**config.mk**
```make
export PLATFORM = ihp-sg13g2
export DESIGN_NAME = alu_arb
export DESIGN_NICKNAME = d
export VERILOG_FILES = /design/src/rtl/alu_arb.sv
export SDC_FILE = /design/constraint.sdc
export NUM_CORES = 1
export LEC_CHECK = 0
export ABC_AREA = 0
export BUFFER_PORTS_ARGS = -buffer_cell sg13g2_buf_2
export CAP_MARGIN = 20
export CELL_PAD_IN_SITES_DETAIL_PLACEMENT = 1
export CELL_PAD_IN_SITES_GLOBAL_PLACEMENT = 1
export CORE_UTILIZATION = 36
export CTS_CLUSTER_SIZE = 7
export DETAILED_ROUTE_END_ITERATION = 10
export PLACE_DENSITY = 0.87
export SLEW_MARGIN = 20
export SYNTH_ARGS = -nofsm -noshare
export SYNTH_HDL_FRONTEND = slang
export SYNTH_SLANG_ARGS = --single-unit
export TNS_END_PERCENT = 30
```
**constraint.sdc**
```tcl
create_clock -name clk -period 5 [get_ports clk]
set_input_delay 0.25 -clock clk [delete_from_list [all_inputs] [get_ports clk]]
set_output_delay 0.25 -clock clk [all_outputs]
set_load 0.01 [all_outputs]
```
**src/rtl/alu_arb.sv**
```systemverilog
// alu_arb: round-robin arbiter sharing one external ALU between two requesters,
// one operation in flight, with a registered result and condition-code register.
module alu_arb #(
    parameter int DATA_WID = 64
) (
    input  logic                clk,
    input  logic                rst,
    input  logic                req0_valid,
    output logic                req0_ready,
    input  logic [1:0]          req0_fun,
    input  logic [DATA_WID-1:0] req0_a,
    input  logic [DATA_WID-1:0] req0_b,
    input  logic                req0_setcc,
    input  logic                req1_valid,
    output logic                req1_ready,
    input  logic [1:0]          req1_fun,
    input  logic [DATA_WID-1:0] req1_a,
    input  logic [DATA_WID-1:0] req1_b,
    input  logic                req1_setcc,
    output logic                rsp0_valid,
    input  logic                rsp0_ready,
    output logic                rsp1_valid,
    input  logic                rsp1_ready,
    output logic [DATA_WID-1:0] rsp_valE,
    output logic [1:0]          ALUfun,
    output logic [DATA_WID-1:0] ALUA,
    output logic [DATA_WID-1:0] ALUB,
    input  logic [DATA_WID-1:0] valE,
    input  logic [3:0]          CC,
    output logic [3:0]          cc_out
);
    typedef enum logic [1:0] {IDLE, ISSUE, RESP} state_t;
    state_t              state_q, state_d;
    logic                prio_q, prio_d, owner_q, owner_d, setcc_q, setcc_d;
    logic [1:0]          fun_q, fun_d;
    logic [DATA_WID-1:0] a_q, a_d, b_q, b_d, res_q, res_d;
    logic [3:0]          cc_q, cc_d;
    logic                gnt0, gnt1, acc, rsp_hs;
    // prio only breaks ties; a lone valid requester always wins
    assign gnt0       = req0_valid & (~req1_valid | ~prio_q);
    assign gnt1       = req1_valid & (~req0_valid | prio_q);
    assign req0_ready = ~rst & (state_q == IDLE) & gnt0;
    assign req1_ready = ~rst & (state_q == IDLE) & gnt1;
    assign rsp0_valid = ~rst & (state_q == RESP) & ~owner_q;
    assign rsp1_valid = ~rst & (state_q == RESP) & owner_q;
    assign acc        = req0_ready | req1_ready;
    assign rsp_hs     = owner_q ? rsp1_ready : rsp0_ready;
    assign ALUfun     = fun_q;
    assign ALUA       = a_q;
    assign ALUB       = b_q;
    assign rsp_valE   = res_q;
    assign cc_out     = cc_q;
    always_comb begin
        state_d = state_q;
        prio_d  = prio_q;
        owner_d = owner_q;
        setcc_d = setcc_q;
        fun_d   = fun_q;
        a_d     = a_q;
        b_d     = b_q;
        res_d   = res_q;
        cc_d    = cc_q;
        case (state_q)
            IDLE: if (acc) begin
                state_d = ISSUE;
                owner_d = req1_ready;
                prio_d  = ~req1_ready;
                fun_d   = req1_ready ? req1_fun   : req0_fun;
                a_d     = req1_ready ? req1_a     : req0_a;
                b_d     = req1_ready ? req1_b     : req0_b;
                setcc_d = req1_ready ? req1_setcc : req0_setcc;
            end
            ISSUE: begin
                state_d = RESP;
                res_d   = valE;
                cc_d    = setcc_q ? CC : cc_q;
            end
            RESP: state_d = rsp_hs ? IDLE : RESP;
            default: state_d = IDLE;
        endcase
    end
    always_ff @(posedge clk or posedge rst) begin
        if (rst) begin
            state_q <= IDLE;
            prio_q  <= 1'b0;
            owner_q <= 1'b0;
            setcc_q <= 1'b0;
            fun_q   <= '0;
            a_q     <= '0;
            b_q     <= '0;
            res_q   <= '0;
            cc_q    <= '0;
        end else begin
            state_q <= state_d;
            prio_q  <= prio_d;
            owner_q <= owner_d;
            setcc_q <= setcc_d;
            fun_q   <= fun_d;
            a_q     <= a_d;
            b_q     <= b_d;
            res_q   <= res_d;
            cc_q    <= cc_d;
        end
    end
endmodule

```
## Yosys cells after proc, flatten, opt, wreduce, memory -nomap -nowiden

Cells that the tools add are included.

| operators by class | value |
|---|---|
| equality and inequality tests | 3 |
| mux-type cells | 8 |
| bitwise gates (word level) | 17 |
| reduce and logical (&&, ||, !) cells | 3 |

Operators by type and width:

| operator | number |
|---|---|
| $mux W64 | 2 |
| $and A1 B1 Y1 | 8 |
| $mux W2 | 3 |
| $not A1 Y1 | 6 |
| $pmux W2 S3 | 1 |
| $reduce_and A2 Y1 | 2 |
| $or A1 B1 Y1 | 3 |
| $eq A2 B1 Y1 const B | 1 |
| $eq A2 B2 Y1 const B | 1 |
| $logic_not A2 Y1 | 1 |
| $mux W1 | 2 |
| $ne A2 B2 Y1 const B | 1 |

| word-level totals | value |
|---|---|
| flip-flop bits (word level) | 203 |
| input port bits | 336 |
| output and inout bits | 202 |
| word-level logic and storage cells | 40 |

## Depth between registers and ports, before layout

Gate-level depths: netlist (run 1).

| logic depth | value |
|---|---|
| depth after elaboration | 7 |
| mapped depth | 8 |
| depth with buffers taken out | 5 |

## Least setup slack after synthesis (run 1)

Ideal clock, no wire load.

| timing | value |
|---|---|
| path type | input-to-reg |
| start point | input port rst |
| end point | register b_q[10], in the netlist ALUB[10] |
| setup time | 0.127 ns |
| arrival time | 0.881 ns |
| required time | 4.873 ns |
| path slack | 3.992 ns |
| cell stages on the path | 8 |
| cells stage by stage | nor3_2 -> nand3_1 -> buf_4 -> inv_8 -> buf_16 -> buf_16 -> a21oi_1 -> a22oi_1 |

| on the way | value |
|---|---|
| cells in the longest elaborated chain, start to end | 5 |

Ends and longest elaborated chain:

| what | RTL line | source |
|---|---|---|
| from (decl) | 7 | `input logic rst,` |
| $not A1 Y1 (*) | 42, 43 |  |
| $and A1 B1 Y1 (*) | 42, 43 |  |
| $and A1 B1 Y1, on equally long branches | 42, 43 |  |
| $or A1 B1 Y1 | 46 | `assign acc = req0_ready \| req1_ready;` |
| $reduce_and A2 Y1 (no line) | n/a |  |
| to (signal assigned) | 90 | `b_q <= '0;` |
| to (signal assigned) | 100 | `b_q <= b_d;` |
| to (decl) | 36 | `logic [DATA_WID-1:0] a_q, a_d, b_q, b_d, res_q, res_d;` |

Mark *: on every way between the ends. The rest lies on a longest branch, timed or not.
A chain may end at the register's enable or synchronous reset.

## Worst setup path after layout (run 1)

| timing | value |
|---|---|
| start point | register state_q[0] |
| end point | register a_q[5], in the netlist ALUA[5] |

| on the way | value |
|---|---|
| cells in the longest elaborated chain, start to end | 5 |

Ends and longest elaborated chain:

| what | RTL line | source |
|---|---|---|
| from (decl) | 33 | `state_t state_q, state_d;` |
| from (signal assigned) | 94 | `state_q <= state_d;` |
| $logic_not A2 Y1 (*) | 42, 43, 63 |  |
| $and A1 B1 Y1 | 42, 43 |  |
| $and A1 B1 Y1, on equally long branches | 42, 43 |  |
| $or A1 B1 Y1 | 46 |  |
| $reduce_and A2 Y1 (no line) | n/a |  |
| to (signal assigned) | 89 | `a_q <= '0;` |
| to (signal assigned) | 99 | `a_q <= a_d;` |
| to (decl) | 36 |  |

Marked as above.

==> impl_metrics.ini, run 1 <==
[run_status]
status = completed

[clocking]
htreeDepth = 3
clock_sink_count = 203
clockBufferDepth = 3
clkTransAtPathRegs_ps = 20
cts_root_buffer = buf_8
cts_setup_buffers = 0
cts_hold_buffers = 0
cts_tree = built
numCtsBuffers = 38
cts_resized = 0
clock_latency_ps = 280

[route]
viasPerCell = 5.925
drc_errors = 0
post_drt_wl_per_cell_um = 36.98
totalWireLength_um = 56030
ant_nets = 0
vias = 8977
detail_route.iter0.violations = 479
drt-pass1-iter-count = 4

[critical_path]
worstPathMaxFanout = 8
r2r_slack_ps = 2790
setup.worst_path.start = state_q[0]
rr_worst_depth = 10
worstSetupStartpointType = register
crit_required_ps = 5150
regToRegEndpoint = ALUA[5]
crit_type = register to register
r2r_start = state_q[0]
cp-end-kind = register
endpoint = ALUA[5]
crit_arrival_ps = 2360

[sta]
setup_viol_count_final = 0
post-route-min-period_ps = 2213
drv_fanout = 0
max_freq_ghz = 0.4519
slew_headroom = 0.8844
setup_tns_ps = 0
rsz0062_at_grt = false
hold_violations = 0
maxSlewViolCount = 0
setup_ws_ps = 2787
fin_crit_sh = 0.4425
tightest_slew_ps = 289.8
clock_skew_ps = 7.101

[synth]
ys_ff_latch = 203
yosysWarnings = 1
syn_avg_cell_area_um2 = 19.53
synth.distinct_cells = 21
synth.yosys.seq_area_share = 0.5800
synth_area_mm2 = 0.01715
synth_nets = 1214
synthCells = 878

[run]
cap_violations = 0

[placement]
dp_slack_ps = 2705
io_buffers = 537
gp_congestion = 0.6398
dpl.hpwl_um = 45790

[floorplanning]
fp-row-count = 57
dieArea_mm2 = 0.06415
core_area_mm2 = 0.04695
die_height_um = 253.3
die_w_um = 253.3
io_pins = 538
initial_utilization = 0.3653
nWellTaps = 0

[final_layout]
nFillCells = 3169
mostFrequentLayoutCell = buf_2
diodes = 0
multi_input_area_mm2 = 0.005438
area_growth_pct = 37.37
drive_gt1_frac = 0.4356
layout_common_cells = 537 x buf_2, 203 x dfrbpq_1, 132 x inv_1
nNetsFinal = 1850
seqCellArea_mm2 = 0.009945

[worst_hold_path]
hold_path.class = primary input to register

[power]
leakagePower_nw = 1493
peakVddDrop_uv = 11980
power.density_mw_per_mm2 = 299.1

[grt]
grt_max_degree = 9
grt_pass1_vias = 9549
antenna_found_initial = 0
grt_pass1_wl_um = 80430
grt_use_total = 0.1105
overflow = 0
cell usage after synthesis:
| cell | count | area share |
|---|---|---|
| dfrbpq_1 | 203 | 0.58 |
| inv_1 | 132 | 0.042 |
| nand2_1 | 130 | 0.055 |
| a22oi_1 | 129 | 0.082 |
| a21oi_2 | 80 | 0.068 |
| mux2_1 | 75 | 0.079 |
| a21oi_1 | 48 | 0.025 |
| buf_2 | 26 | 0.014 |
| buf_1 | 17 | 0.0072 |
| buf_4 | 12 | 0.010 |
| buf_16 | 11 | 0.029 |
| nand2b_1 | 3 | 0.0016 |
| nor2_1 | 3 | 0.0013 |
| nor3_1 | 2 | 0.0011 |
| a21o_1 | 1 | 0.00074 |
| and2_1 | 1 | 0.00053 |
| inv_8 | 1 | 0.0011 |
| nand3_1 | 1 | 0.00053 |
| nor2b_1 | 1 | 0.00053 |
| nor3_2 | 1 | 0.00095 |
| or2_1 | 1 | 0.00053 |
through the flow:
step,utilization,hold WS [ps],total power [mW],std cells,instance area (µm²)
2_1_floorplan,-,270.0,4.476,878,17150
3_3_place_gp,0.4664,283.8,5.344,1474,21900
3_5_place_dp,0.4664,286.5,5.436,1474,21900
4_1_cts,0.5018,112.5,7.063,1515,23560
5_1_grt,0.5018,110.1,7.333,1515,23560
6_report,0.5018,134.8,7.046,1515,23560
critical path, cell delays in order (launching register included):
cell	delay [ps]
dfrbpq_1	190
nor3_2	170
nand3_1	310
inv_8	70
buf_1	200
buf_1	190
buf_1	200
buf_1	250
buf_1	290
a21oi_2	110
a22oi_1	90
sequential cells by signal (all words and copies together), names as in the netlist:
name and count:
ALUA 64, ALUB 64, rsp_valE 64, cc_out 4
ALUfun 2, state_q 2, owner_q 1, prio_q 1
setcc_q 1
cells by family after synthesis:
| logic type | share of synthesized area |
|---|---|
| muxes | 0.07936 |
| and+or+nand+nor | 0.06201 |
| AOI/OAI and AO/OA | 0.1755 |
| DFF | 0.5800 |
| buffers and inverters | 0.1032 |
per-layer routing:
layer   global-route usage  up-vias  wire length, µm
Metal5                   0        -                0
Metal4            0.002228        0             1470
Metal3              0.1735      157            24900
Metal2              0.2775     4404            29660
Metal1                   -     4416                -
cell type report:
class,instances,share of cell area
Multi-Input combinational cell,476,0.2308
Clock buffer,41,0.07061
Inverter,133,0.03126
Timing Repair Buffer,662,0.2453
Sequential cell,203,0.4221
worst min path at each step:
stage                     startpoint        to  slack [ps]  cells after the start
after floorplan               prio_q    prio_q         270                      2
after global placement      ALUB[37]  ALUB[37]         280                      2
after detailed placement    ALUA[55]  ALUA[55]         290                      2
after CTS                  req0_a[4]   ALUA[4]         110                      3
after global routing      req0_b[63]  ALUB[63]         110                      3
final                     req0_a[26]  ALUA[26]         130                      3
power breakdown:
part | internal, mW | switching (mW) | total (mW)
combinational | 0.895 | 1.04 | 1.94
sequential | 3.24 | 0.287 | 3.53
clock | 1.06 | 0.519 | 1.58
total | 5.19 | 1.85 | 7.05
(Power assumes the default switching activity.)
==> run 2, diff against run 1 <==
--- a/config.mk
+++ b/config.mk
@@ -10,10 +10,10 @@
 export CAP_MARGIN = 20
 export CELL_PAD_IN_SITES_DETAIL_PLACEMENT = 1
 export CELL_PAD_IN_SITES_GLOBAL_PLACEMENT = 1
-export CORE_UTILIZATION = 36
+export CORE_UTILIZATION = 33
 export CTS_CLUSTER_SIZE = 7
 export DETAILED_ROUTE_END_ITERATION = 10
-export PLACE_DENSITY = 0.87
+export PLACE_DENSITY = 0.84
 export SLEW_MARGIN = 20
 export SYNTH_ARGS = -nofsm -noshare
 export SYNTH_HDL_FRONTEND = slang
==> constraint.sdc (replaced) <==
create_clock -name clk -period 1.8 [get_ports clk]
set_input_delay 0.09 -clock clk [delete_from_list [all_inputs] [get_ports clk]]
set_output_delay 0.09 -clock clk [all_outputs]
set_load 0.01 [all_outputs]
==> run 2 against run 1 <==
Net effect: die area is 7.8% higher; clock-buffer cell count stayed put; clock power grew to 2.8 times the previous value; sequential share of layout area is 7.2 points lower; register-to-register slack worse by 2700 ps; flip-flop and latch count stayed put; wire length is 38% higher; first-iteration DRC count is 95% higher; largest cell class is now buffers; non-clock buffer count is 311 higher; largest power group unchanged; sequential power grew to 2.8 times the previous value; utilization is 5.9 points higher; highest routed layer is now Metal5; combinational power grew to 3.4 times the previous value.
==> impl_metrics.ini, run 2 (synthesis results as in run 1) <==
[placement]
placed_cells = 1498
dpl.hpwl_um = 46990
dp_slack_ps = 265.0
place_area_mm2 = 0.02216
gp_congestion = 0.6188
io_buffers = 537

[power]
power.density_mw_per_mm2 = 742.0
power_mw = 21.11
leakagePower_nw = 1479
peakVddDrop_uv = 12760

[clocking]
clkTransAtPathRegs_ps = 20
cts_tree = built
clockBufferDepth = 3
htreeDepth = 3
clock_latency_ps = 290
numCtsBuffers = 38
cts_root_buffer = buf_8
clock_sink_count = 203

[run]
cap_violations = 0

[grt]
grt.metal2_usage = 0.3768
grt_use_total = 0.1399
overflow = 0
grt_pass1_vias = 11530
use_metal3 = 0.1931
grt_pass1_wl_um = 107000
grtUsagemetal4 = 0.009594
grt.busiest_layer = Metal2
grt_max_degree = 9
antenna_found_initial = 0

[floorplanning]
dieArea_mm2 = 0.06916
die_w_um = 263.0
io_pins = 538
fp-row-count = 59
nWellTaps = 0
core_area_mm2 = 0.05074
initial_utilization = 0.3380
die_height_um = 263.0

[sta]
setup_tns_ps = 0
setup_ws_ps = 79.33
setup_viol_count_final = 0
clock_skew_ps = 7.938
hold_ws_ps = 14.51
maxSlewViolCount = 0
drv_fanout = 0
post-route-min-period_ps = 1721
fin_crit_sh = 0.9559
slew_headroom = 0.8790
tightest_slew_ps = 303.5
max_freq_ghz = 0.5812
hold_violations = 0

[final_layout]
mostFrequentLayoutCell = buf_2
nNetsFinal = 2161
stdcell_area_mm2 = 0.02844
layout_common_cells = 566 x buf_2, 277 x dlygate4sd3_1, 203 x dfrbpq_1
nFillCells = 3270
area_growth_pct = 65.83
diodes = 0
drive_gt1_frac = 0.3812
postLayoutCoreUtil = 0.5605
layoutNonFillerInstCount = 1826

[route]
detail_route.iter0.violations = 933
ant_nets = 0
vias = 11390
viasPerCell = 6.238
drc_errors = 0
drt-pass1-iter-count = 5
totalWireLength_um = 77170
post_drt_wl_per_cell_um = 42.26

[worst_hold_path]
hold_path.class = primary input to register

[critical_path]
worstSetupStartpointType = register
crit_required_ps = 1960
worstPathMaxFanout = 5
cp-end-kind = register
crit_arrival_ps = 1880
crit_type = register to register

[run_status]
status = completed
[run 2: power breakdown]
part           switching [mW]  internal, mW
Clock                    1.53          2.94
Sequential              0.950          9.00
Combinational            3.45          3.23
[run 2: layout make-up]
class / count / area [µm²] / area share
clock buffers: 41 / 1664 / 0.05850
inverters: 133 / 742.1 / 0.02609
multi-input cells: 476 / 5438 / 0.1912
flip-flops and latches: 203 / 9945 / 0.3496
repair buffers: 973 / 10650 / 0.3746
[run 2: layer usage]
layer | routed length [µm] | up-vias | share of wire
Metal1 | - | 5039 | -
Metal2 | 42240 | 5797 | 0.55
Metal3 | 30210 | 549 | 0.39
Metal4 | 4693 | 6 | 0.061
Metal5 | 29 | - | 0.00038
[run 2: path summary, 6_finish.rpt]
kind	cells after the start	start	slack [ps]	to
max	9	state_q[1]	80	ALUB[33]
min	3	req1_a[46]	10	ALUA[46]
max reg2reg	9	state_q[1]	80	ALUB[33]
min reg2reg	2	ALUB[20]	300	ALUB[20]
max in group asynchronous	5	rst	920	rsp_valE[26]
min in group asynchronous	3	rst	240	ALUB[27]
[run 2: critical path, stage by stage (launching register included)]
cell and delay [ps]:
dfrbpq_1 190, nor3_2 150, nand3_1 140, buf_4 130
buf_2 120, buf_1 140, buf_1 150, nand2_1 70
a22oi_1 80, dlygate4sd3_1 420
[run 2: timing repair]
| action | CTS | global route |
|---|---|---|
| hold buffers | 273 | 4 |
| gates resized for setup | 0 | 6 |
| endpoints found under the hold margin | 187 | 4 |
| setup buffers | 0 | 10 |
| endpoints found under the setup margin | 0 | 30 |
